[src/rtl/alu_pkg.sv]
// Shared opcode constants and FSM state encoding for the alu_resp command responder.
package alu_pkg;

    localparam logic [1:0] OP_ADD = 2'b00;
    localparam logic [1:0] OP_SUB = 2'b01;
    localparam logic [1:0] OP_SRL = 2'b10;
    localparam logic [1:0] OP_SRA = 2'b11;

    typedef enum logic [1:0] {
        IDLE  = 2'd0,
        SHIFT = 2'd1,
        DONE  = 2'd2
    } state_t;

    function automatic logic is_shift_op(input logic [1:0] op);
        return op[1];
    endfunction

endpackage

[src/rtl/alu_shift1.sv]
// Combinational one-bit right shifter; i_arith replicates the MSB, otherwise zero-fills.
module alu_shift1 #(
    parameter int WIDTH = 4
) (
    input  logic [WIDTH-1:0] i_data,
    input  logic             i_arith,
    output logic [WIDTH-1:0] o_data
);

    assign o_data = {i_arith & i_data[WIDTH-1], i_data[WIDTH-1:1]};

endmodule

[src/rtl/alu_resp.sv]
// Multi-cycle ALU responder: add/sub in one cycle, shifts one bit per cycle, valid/ready on both sides.
// Optional zero/ovf flag outputs are built when ALU_RESP_FLAGS_EN is defined.
module alu_resp
    import alu_pkg::*;
#(
    parameter int WIDTH = 4,
    parameter int SHW   = 2
) (
    input  logic             clk,
    input  logic             reset,
    input  logic             req_valid,
    output logic             req_ready,
    input  logic [WIDTH-1:0] inA,
    input  logic [WIDTH-1:0] inB,
    input  logic [SHW-1:0]   inC,
    input  logic [1:0]       op,
    output logic             resp_valid,
    input  logic             resp_ready,
`ifdef ALU_RESP_FLAGS_EN
    output logic             zero,
    output logic             ovf,
`endif
    output logic [WIDTH-1:0] ans
);

    state_t           r_state;
    state_t           w_state_nxt;
    logic [WIDTH-1:0] r_ans;
    logic [WIDTH-1:0] w_ans_nxt;
    logic [SHW-1:0]   r_cnt;
    logic [SHW-1:0]   w_cnt_nxt;
    logic             r_arith;
    logic             w_arith_nxt;
    logic             w_accept;
    logic [WIDTH-1:0] w_sum;
    logic [WIDTH-1:0] w_diff;
    logic [WIDTH-1:0] w_shifted;

    assign req_ready  = (r_state == IDLE) && reset;
    assign resp_valid = (r_state == DONE);
    assign ans        = r_ans;
    assign w_accept   = req_valid && req_ready;
    assign w_sum      = inA + inB;
    assign w_diff     = inA - inB;

    alu_shift1 #(
        .WIDTH (WIDTH)
    ) u_shift1 (
        .i_data  (r_ans),
        .i_arith (r_arith),
        .o_data  (w_shifted)
    );

    always_ff @(posedge clk) begin
        if (!reset) begin
            r_state <= IDLE;
            r_ans   <= '0;
            r_cnt   <= '0;
            r_arith <= 1'b0;
        end else begin
            r_state <= w_state_nxt;
            r_ans   <= w_ans_nxt;
            r_cnt   <= w_cnt_nxt;
            r_arith <= w_arith_nxt;
        end
    end

    always_comb begin
        w_state_nxt = r_state;
        w_ans_nxt   = r_ans;
        w_cnt_nxt   = r_cnt;
        w_arith_nxt = r_arith;
        case (r_state)
            IDLE: begin
                if (w_accept) begin
                    w_arith_nxt = (op == OP_SRA);
                    if (op == OP_ADD) begin
                        w_ans_nxt   = w_sum;
                        w_state_nxt = DONE;
                    end else if (op == OP_SUB) begin
                        w_ans_nxt   = w_diff;
                        w_state_nxt = DONE;
                    end else begin
                        w_ans_nxt = inA;
                        if (inC == '0) begin
                            w_state_nxt = DONE;
                        end else begin
                            w_cnt_nxt   = inC;
                            w_state_nxt = SHIFT;
                        end
                    end
                end
            end
            SHIFT: begin
                w_ans_nxt = w_shifted;
                w_cnt_nxt = r_cnt - 1'b1;
                if (r_cnt == SHW'(1)) begin
                    w_state_nxt = DONE;
                end
            end
            DONE: begin
                if (resp_ready) begin
                    w_state_nxt = IDLE;
                end
            end
            default: begin
                w_state_nxt = IDLE;
            end
        endcase
    end

`ifdef ALU_RESP_FLAGS_EN
    logic r_zero;
    logic r_ovf;
    logic w_add_ovf;
    logic w_sub_ovf;

    // Two's-complement overflow: operand signs agree (add) or differ (sub) and the result sign flips.
    assign w_add_ovf = (inA[WIDTH-1] == inB[WIDTH-1]) && (w_sum[WIDTH-1] != inA[WIDTH-1]);
    assign w_sub_ovf = (inA[WIDTH-1] != inB[WIDTH-1]) && (w_diff[WIDTH-1] != inA[WIDTH-1]);
    assign zero      = r_zero;
    assign ovf       = r_ovf;

    always_ff @(posedge clk) begin
        if (!reset) begin
            r_zero <= 1'b0;
            r_ovf  <= 1'b0;
        end else begin
            if (w_accept) begin
                if (op == OP_ADD) begin
                    r_ovf <= w_add_ovf;
                end else if (op == OP_SUB) begin
                    r_ovf <= w_sub_ovf;
                end else begin
                    r_ovf <= 1'b0;
                end
            end
            if ((w_state_nxt == DONE) && (r_state != DONE)) begin
                r_zero <= (w_ans_nxt == '0);
            end
        end
    end
`endif

endmodule

[config.mk]
export PLATFORM = asap7
export DESIGN_NAME = alu_resp
export DESIGN_NICKNAME = d
export VERILOG_FILES = /design/src/rtl/alu_pkg.sv /design/src/rtl/alu_shift1.sv /design/src/rtl/alu_resp.sv
export SDC_FILE = /design/constraint.sdc
export NUM_CORES = 1
export LEC_CHECK = 0
export BUFFER_PORTS_ARGS = -buffer_cell BUFx4_ASAP7_75t_R
export CAP_MARGIN = 10
export CORE_MARGIN = 1
export CORE_UTILIZATION = 45
export CORNER = WC
export DETAILED_ROUTE_END_ITERATION = 8
export PLACE_DENSITY = 0.72
export SYNTH_ARGS = -nofsm -noshare
export SYNTH_HDL_FRONTEND = slang
export SYNTH_SLANG_ARGS = --single-unit
[constraint.sdc]
# times in ps, capacitances in fF
create_clock -name clk -period 660 [get_ports clk]
set_input_delay 132 -clock clk [delete_from_list [all_inputs] [get_ports clk]]
set_output_delay 132 -clock clk [all_outputs]
set_load 10 [all_outputs]
# Word-level counts from Yosys, hierarchy flattened
# Cells that the tools add are included.
[totals]
regBits = 9
wordCells = 45
[classes]
addsub = 3
eq_ne = 11
n_mux = 16
bitwise = 1
reduce_logical = 10
[op_table]
columns = ["op", "n"]
rows = [
  ["2-bit 2-to-1 mux", 10],
  ["4-bit 2-to-1 mux", 3],
  ["2-bit != test (second input constant)", 5],
  ["4-bit case mux with 2 select lines", 1],
  ["2-bit by 1-bit equality test with 1-bit output (second input constant)", 3],
  ["2-bit logical NOT", 3],
  ["2-bit case mux with 3 select lines", 1],
  ["5-bit AND reduction", 1],
  ["4-bit adder", 1],
  ["2-bit equality test (second input constant)", 2],
  ["2-bit case mux with 2 select lines", 1],
  ["2-bit AND reduction", 2],
  ["4-bit subtractor", 1],
  ["3-bit AND reduction", 1],
  ["1-bit logical AND", 2],
  ["2-bit by 1-bit != test with 1-bit output (second input constant)", 1],
  ["2-bit nonzero test", 1],
  ["2-bit by 1-bit subtractor with 2-bit output (second input constant)", 1],
  ["1-bit AND", 1],
]

# Longest topological paths before layout
# Gate-level depths: netlist of run 1.
[depth]
ltp_word = 6
ltp_mapped = 9

# Cells and area by module
# A second synthesis of run 1 with hierarchy kept.
[hier_totals]
hier_cells = 110
area_unflattened_um2 = 12.889
[modules_own_cells]
columns = ["module", "n_inst", "cells_per_inst", "area_per_inst_um2", "seq_area_each_um2"]
rows = [
  ["alu_resp", 1, 106, 12.524, 2.624],
  ["alu_shift1", 1, 4, 0.364, 0.000],
]

# Worst setup path before layout of run 1
# Ideal clock, no wire load.
[synth_timing]
path_kind = "in2reg"
startpoint = "input port inA[0]"
endpoint = "register r_ans[2] (netlist: ans[2])"
arrival_time_ps = 420.7
required_time_ps = 630.5
setup_slack_ps = 209.8
stages = 9
cell_sequence = "INVx1 > NAND2x1 > FAx1 > XNOR2x2 > OR3x1 > OAI21x1 > AO22x1 > AO21x1 > AND3x1"
[synth_between]
elab_chain_cells = 5
word_cells_on_any_way = 6
classes_between = "2 x add/sub; 4 x mux"
[synth_lines]
columns = ["item", "line_no", "text"]
rows = [
  ["start, declared", "alu_resp.sv:13", "input logic [WIDTH-1:0] inA,"],
  ["4-bit subtractor", "alu_resp.sv:44", "assign w_diff = inA - inB;"],
  ["4-bit 2-to-1 mux", "alu_resp.sv:80", "end else if (op == OP_SUB) begin"],
  ["4-bit 2-to-1 mux (*)", "alu_resp.sv:77", "if (op == OP_ADD) begin"],
  ["4-bit 2-to-1 mux (*)", "alu_resp.sv:75", "if (w_accept) begin"],
  ["4-bit case mux with 2 select lines (*)", "alu_resp.sv:73", "case (r_state)"],
  ["end signal, assigned", "alu_resp.sv:62", "r_ans <= w_ans_nxt;"],
  ["end, declared", "alu_resp.sv:28", "logic [WIDTH-1:0] r_ans;"],
]
# Every way passes the cells marked *; elsewhere a longest branch is shown, timed or not. The select of a mux whose other input is x is not followed.
# A chain may end at the register's enable or synchronous reset.

# Final worst setup path of run 1
[layout_timing]
startpoint = "register r_state[1]"
endpoint = "output port resp_valid"
[layout_between]
elab_chain_cells = 1
[layout_lines]
columns = ["item", "line_no", "text"]
rows = [
  ["start, declared", "alu_resp.sv:26", "state_t r_state;"],
  ["start signal, assigned", "alu_resp.sv:61", "r_state <= w_state_nxt;"],
  ["2-bit equality test", "alu_resp.sv:40", "assign resp_valid = (r_state == DONE);"],
  ["end, declared", "alu_resp.sv:17", "output logic resp_valid,"],
]
# No other way between the ends.

==> results of run 1 <==
==> cells by family (layout without fill, tap and decap cells) <==
logic type	count (synthesis)	in the layout	synth area share
XOR/XNOR	1	1	0.01365
flip-flops	9	9	0.2233
AO/OA/AOI/OAI	35	35	0.3337
buffers and inverters	25	43	0.1179
AND/OR/NAND/NOR	34	34	0.2593
adder cells (fa/ha/maj)	3	3	0.05211
==> per-stage QoR <==
stage / total power (uW) / cells
floorplan: 32.12 / 107
global placement: 36.41 / 157
detailed placement: 36.59 / 157
CTS: 45.47 / 161
global route: 46.99 / 161
finish: 45.30 / 161
==> power by group <==
| group | internal (uW) | switching (uW) | total [uW] |
|---|---|---|---|
| clock network | 4.76 | 4.43 | 9.19 |
| registers | 14.6 | 1.51 | 16.1 |
| logic | 9.42 | 10.4 | 20.0 |
==> metal layers <==
layer	wire (um)	share of wire
M3	100	0.47
M4	20	0.095
M5	7	0.033
M7	0	0
M6	0	0
M2	82	0.39
==> placed cells by master (no fill, tap or decap), types with 3 or more instances in the layout <==
master / instances
FAx1: 3
AND3x1: 11
DFFHQNx1: 9
OA211x2: 6
BUFx4: 21
BUFx2: 4
NAND2x1: 10
OR3x1: 3
OAI21x1: 4
INVx1: 15
NOR2x1: 3
AND2x2: 4
OA21x2: 9
AO21x1: 10
==> synthesized netlist by cell type <==
cell type  instances
OAI21x1            4
OA211x2            6
INVx3              1
NOR2x1             3
INVx1             15
AO22x1             2
AO211x2            1
AOI211x1           2
OR4x1              1
FAx1               3
DFFHQNx1           9
XNOR2x2            1
AOI21x1            1
AND3x1            11
AND2x2             4
OR3x1              3
INVx2              2
AND5x1             2
AO21x1            10
BUFx2              5
OA21x2             9
NAND2x1           10
BUFx3              2
==> path summary, 6_finish.rpt <==
kind | startpoint | endpoint | slack, ps
worst max-delay path | r_state[1] | resp_valid | 206
worst min-delay path | ans[2] | ans[2] | 100
worst max register to register | r_state[1] | r_cnt[0] | 263
worst min register to register | ans[2] | ans[2] | 100
==> flip-flops by register name (all words and copies together), names as in the netlist <==
signal,cells
r_arith,1
ans,4
r_cnt,2
r_state,2
==> critical path: stages, from the launching register on <==
cell,delay (ps)
DFFHQNx1,131
INVx2,37
AND2x2,40
BUFx4,55
==> cell type report <==
cell class	instances	area (sq um)
repair buffers	21	2.143
fillers	147	9.973
well taps	36	1.050
inverters	18	0.8456
clock buffers	4	0.2916
multi-input cells	73	7.742
flip-flops and latches	9	2.624
==> summary.md, run 1 <==
| Metric | Value |
|---|---|
| Gr busiest metal | M2 |
| Peak VDD IR | 1.320 mV |
| I/O Pins | 22 |
| Detailed placer's ending HPWL | 176.1 um |
| Design area | 14.70 sq um |
| Required @ worst endpoint | 528 ps |
| Clock Latency Late Sink | 57 ps |
| Syn Area/Cell | 0.1098 sq um |
| Yosys top cell area share | 0.2233 |
| Worst-Margin Slew | 128.6 ps |
| Status | finished clean |
| Full die area | 50.55 sq um |
| Setup violations, final | 0 |
| Final Max Slew Viols | 0 |
| M4 GRT Util | 0.02337 |
| Leak Pwr | 0.1657 uW |
| Slew headroom | 0.5981 |
| Synth cell types | 23 |
| Number of antenna-violating nets in the routed design | 0 |
| Die width | 7.110 um |
| Layout cell share with drive strength beyond 1 | 0.3920 |
| CTS max path bufs | 2 |
| Diode count | 0 |
| First-pass GRT wire length | 362 um |
| Clk_skew | 3.493 ps |
| GPL Wtd Cong | 0.4794 |
| Detailed-route DRC error count | 0 |
| PortBufs | 21 |
| NumNets Final | 145 |
| Clock Pin Slew Worst Setup and Hold Paths | 28 ps |
| Crit. End Element | primary output |
| Period Utilization, post-route | 0.6879 |
| Worst Hold Class | reg -> reg |
| RSZ-0062 raised after global routing | no |
| Mean routed wirelength per cell | 1.311 um |
| Resize count post-CTS | 0 |
| Initial DRC Count | 11 |
| M2 Usage GRT | 0.1199 |
| Sequential area share after synthesis | 0.2233 |
| Number of synthesized register bits | 9 |
| CTS tree | built |
| Core area | 24.67 sq um |
| Vias | 953 |
| # H-tree levels | 1 |
| Vias per inst | 5.919 |
| Area growth syn-to-layout | 25.07% |
| Post-route setup TNS | 0 ps |
| Final Hold Fails | 0 |
| Worst Path Max Fanout | 10 |
| Post-CTS setup buffers | 0 |
| Post-Syn Area | 11.75 sq um |
| Clock sinks | 9 |
| Max Fclk | 2202 MHz |
| Minimum clock period | 454.0 ps |
| PD cells | 3083 nW/um^2 |
| WHS | 100.2 ps |
| Row count | 18 |
| Root Driver | BUFx2 |
| R2R cell count | 6 |
| Hold buffers post-CTS | 0 |
| Crit path kind | reg -> out |
| Largest cells by area after synthesis | DFFHQNx1 (22%), AND3x1 (8.2%), OA21x2 (7.8%) |
| GRT overflow | 0 |
| Die H | 7.110 um |
| DR pass1 iterations | 2 |
| Mapped Nets | 126 |
| Yosys warnings | 1 |
| Num CTS Buffers | 3 |
| Synthesized instance count | 107 |
| Initial Util | 0.4763 |
| Vias in the first global route | 903 |
| Largest net degree at the start of global routing | 14 |
| WP data arrival | 322 ps |
| Placement Cell Area | 14.41 sq um |
| Worst setup margin | 206.0 ps |
| Gr usage total | 0.05479 |
| Total of max-cap violations | 0 |
| Post-layout util | 0.5957 |
| GR Util M3 | 0.1069 |
| Final WL | 211 um |
| Startpoint types | flip-flop |
| Hold Path Cell Cnt | 2 |
| Top cell type by total area after synthesis | DFFHQNx1 |
| Pre-CTS setup slack | 149.7 ps |
Note: power is estimated with default switching activity, not from simulation.
==> run 2: changes to the inputs <==
clock period = 450 ps   (was 660 ps; I/O delays follow)
==> summary.md, run 2 (synthesis gave the netlist of run 1 again) <==
| Metric | Value |
|---|---|
| Status | finished clean |
| Design Power | 67.64 uW |
| Period Utilization, post-route | 0.8852 |
| Row count | 18 |
| Clock Latency Late Sink | 58 ps |
| RSZ-0062 raised after global routing | no |
| Number of antenna-violating nets in the routed design | 0 |
| Diode count | 0 |
| Layout cell share with drive strength beyond 1 | 0.4154 |
| Total of max-cap violations | 0 |
| PD cells | 4469 nW/um^2 |
| WP data arrival | 308 ps |
| Slew headroom | 0.7395 |
| Hold buffers post-CTS | 0 |
| Crit path kind | reg -> out |
| Switch Pwr | 24.56 uW |
| Vias | 987 |
| Core area | 24.67 sq um |
| NumNets Final | 150 |
| GPL Wtd Cong | 0.4839 |
| Crit. End Element | primary output |
| Initial DRC Count | 18 |
| Minimum clock period | 398.3 ps |
| P_int | 42.90 uW |
| Initial Util | 0.4763 |
| Mean routed wirelength per cell | 1.380 um |
| Resize count post-CTS | 0 |
| I/O Pins | 22 |
| Final Max Slew Viols | 0 |
| Required @ worst endpoint | 360 ps |
| Worst Hold Class | in -> reg |
| Detailed-route DRC error count | 0 |
| Full die area | 50.55 sq um |
| Final Hold Fails | 0 |
| Logic pwr share | 0.460 |
| # H-tree levels | 1 |
| Clock Pin Slew Worst Setup and Hold Paths | 30 ps |
| CTS max path bufs | 2 |
| Vias per inst | 5.946 |
| First-pass GRT wire length | 395 um |
| Area growth syn-to-layout | 28.79% |
| Largest net degree at the start of global routing | 14 |
| Most frequent cells in the layout | BUFx4 (21), INVx1 (15), AND3x1 (11) |
| Detailed placer's ending HPWL | 185.4 um |
| Die H | 7.110 um |
| GRT overflow | 0 |
| PortBufs | 21 |
| Post-CTS setup buffers | 0 |
| Register share of total power | 0.338 |
| Leak Pwr | 0.1728 uW |
| Worst Path Max Fanout | 6 |
| DR pass1 iterations | 2 |
| Vias in the first global route | 983 |
| Worst reg-to-reg setup slack | 104 ps |
| Setup violations, final | 0 |
| Clk pwr share | 0.201 |
| Clk_skew | 4.599 ps |
| Max FFs per register | 4 |
| Worst-Margin Slew | 83.37 ps |
| Startpoint types | flip-flop |
| Peak VDD IR | 2.281 mV |
| Sw Share | 0.3631 |
| Gr usage total | 0.06046 |
| Max Fclk | 2511 MHz |
| Clock sinks | 9 |
| Final WL | 229 um |
| CTS tree | built |
| Num CTS Buffers | 3 |
| WHS | 83.39 ps |
| Root Driver | BUFx2 |
| Die width | 7.110 um |
| Most common cell after layout, fill and taps aside | BUFx4 |
-- run 2: cell count changes in the layout (fill, tap and decap cells not counted), sizes merged --
cell,change
BUF,+5
-- run 2: critical path: stages (launching register included) --
cell,delay (ps)
DFFHQNx1,103
BUFx2,54
AND3x1,40
BUFx4,52
-- run 2: power by group through the flow --
stage	registers [uW]	clock network, uW	logic (uW)
2_1_floorplan	23.1	0	23.9
3_3_place_gp	23.5	0	30.8
3_5_place_dp	23.5	0	31.2
4_1_cts	22.9	13.9	31.2
5_1_grt	23.0	14.7	32.4
6_report	22.9	13.6	31.1
-- run 2: final timing paths --
check | from | end | cells after the start
worst max register to register | r_state[0] | r_cnt[1] | 6
worst min-delay path | reset | ans[2] | 2
worst min register to register | ans[2] | ans[2] | 2
worst max-delay path | r_state[0] | req_ready | 3
-- run 2: area by class of cell --
cell class,instances,area (sq um)
Fill cell,136,9.535
Multi-Input combinational cell,73,7.742
Clock buffer,4,0.2916
Inverter,18,0.8456
Tap cell,36,1.050
Timing Repair Buffer,26,2.581
Sequential cell,9,2.624
-- run 2: per-stage QoR --
step / setup TNS [ps] / std cells / worst slack (ps) / area, sq um / utilization
3_3_place_gp: -7.363 / 162 / -7.363 / 14.84 / 0.6017
4_1_cts: 0 / 166 / 51.44 / 15.13 / 0.6135
6_report: 0 / 166 / 51.68 / 15.13 / 0.6135
5_1_grt: 0 / 166 / 36.95 / 15.13 / 0.6135
3_5_place_dp: -21.22 / 162 / -14.04 / 14.84 / 0.6017
2_1_floorplan: 0 / 107 / 41.80 / 11.75 / -
-- run 2: metal layers --
metal	up-vias	global-route usage	part of all wire	routed length, um
M1	403	-	-	-
M2	520	0.1305	0.37	85
M3	51	0.1145	0.48	110
M4	13	0.02838	0.10	23
M5	0	0.02218	0.039	9
M6	0	0	0	0
M7	-	0	0	0
==> run 3: changes to the inputs <==
CTS_BUF_LIST = BUFx8_ASAP7_75t_R   (was default)
==> summary.md, run 3 (synthesis gave the netlist of run 1 again) <==
| Metric | Value |
|---|---|
| Status | finished clean |
| Detailed placer's ending HPWL | 185.4 um |
| Post-route setup TNS | 0 ps |
| M2 WL | 86 um |
| Routed wl M4 | 22 um |
| Final Max Slew Viols | 0 |
| Design Power | 79.39 uW |
| First-pass GRT wire length | 395 um |
| # H-tree levels | 1 |
| Initial Util | 0.4763 |
| PD cells | 5151 nW/um^2 |
| Startpoint types | flip-flop |
| Initial DRC Count | 11 |
| DR pass1 iterations | 2 |
| Row count | 18 |
| Root Driver | BUFx8 |
| NumNets Final | 150 |
| Diode count | 0 |
| I/O Pins | 22 |
| Required @ worst endpoint | 360 ps |
| Num CTS Buffers | 3 |
| Die width | 7.110 um |
| Clock sinks | 9 |
| Die H | 7.110 um |
| Full die area | 50.55 sq um |
| Number of antenna-violating nets in the routed design | 0 |
| Minimum clock period | 395.3 ps |
| Hold buffers post-CTS | 0 |
| RSZ-0062 raised after global routing | no |
| WP data arrival | 305 ps |
| Largest net degree at the start of global routing | 14 |
| Worst-Margin Slew | 83.20 ps |
| Vias in the first global route | 983 |
| Slew headroom | 0.7400 |
| Post-Layout Cell Count | 166 |
| CTS tree | built |
| Max Fclk | 2530 MHz |
| Period Utilization, post-route | 0.8785 |
| Post-CTS setup buffers | 0 |
| Clk_skew | 1.399 ps |
| Placed insts | 162 |
| Crit path kind | reg -> out |
| M3 wire len | 113 um |
| Worst Path Max Fanout | 6 |
| GRT overflow | 0 |
| Worst setup margin | 54.67 ps |
| Clock Latency Late Sink | 59 ps |
| Detailed-route DRC error count | 0 |
| Leak Pwr | 0.1793 uW |
| CTS max path bufs | 2 |
| Gr usage total | 0.06103 |
| Core area | 24.67 sq um |
| Max FFs per register | 4 |
| Area growth syn-to-layout | 31.15% |
| Resize count post-CTS | 0 |
| Most frequent cells in the layout | BUFx4 (21), INVx1 (16), AND3x1 (11) |
| Crit. End Element | primary output |
| Vias | 983 |
| Setup violations, final | 0 |
| Layout cell share with drive strength beyond 1 | 0.4077 |
| Final Hold Fails | 0 |
| GPL Wtd Cong | 0.4839 |
| Worst Hold Class | in -> reg |
| Pre-CTS setup slack | -14.04 ps |
| Clock Pin Slew Worst Setup and Hold Paths | 16 ps |
| Most common cell after layout, fill and taps aside | BUFx4 |
| Mean routed wirelength per cell | 1.392 um |
| Final WL | 231 um |
| Vias per inst | 5.922 |
| Total of max-cap violations | 0 |
| Peak VDD IR | 2.789 mV |
| PortBufs | 21 |
==> run 3: cell types whose count changed in the layout (fill, tap and decap cells not counted), sizes merged <==
cell,change
INV,+1
BUF,-1
==> run 3: final cells by class <==
class,instances,area (sq um)
clock buffer,3,0.5249
clock inverter,1,0.04374
fill,137,9.258
inverter,18,0.8456
multi-input combinational,73,7.742
sequential,9,2.624
tap,36,1.050
timing repair buffer,26,2.581
==> run 3: worst paths after layout <==
path         depth (start not counted)  slack [ps]        from        end
max reg2reg                          6         110  r_state[0]   r_cnt[1]
min reg2reg                          2         101      ans[2]     ans[2]
min                                  2          86       reset     ans[2]
max                                  3          55  r_state[0]  req_ready
==> run 3: report_power, final <==
part / switching [uW] / internal, uW / total, uW
clock network: 7.23 / 18.0 / 25.2
logic: 16.4 / 14.5 / 31.1
registers: 1.51 / 21.5 / 23.1
==> run 3: metrics by stage <==
step                instance area, sq um  utilization  hold WS [ps]
global placement                   14.84       0.6017         97.90
detailed placement                 14.84       0.6017         99.28
CTS                                15.41       0.6247         84.65
global route                       15.41       0.6247         86.15
finish                             15.41       0.6247         85.57
floorplan                          11.75            -         95.22
==> run 3: layer usage <==
layer	GRT usage	vias up	part of all wire
M5	0.02048	0	0.035
M2	0.1304	519	0.37
M7	0	-	0
M1	-	403	-
M3	0.1157	48	0.49
M4	0.03172	13	0.095
M6	0	0	0
==> run 3: critical path, cell delays in order, from the launching register on <==
cell and delay, ps:
DFFHQNx1 98, BUFx2 54, AND3x1 40, BUFx4 52
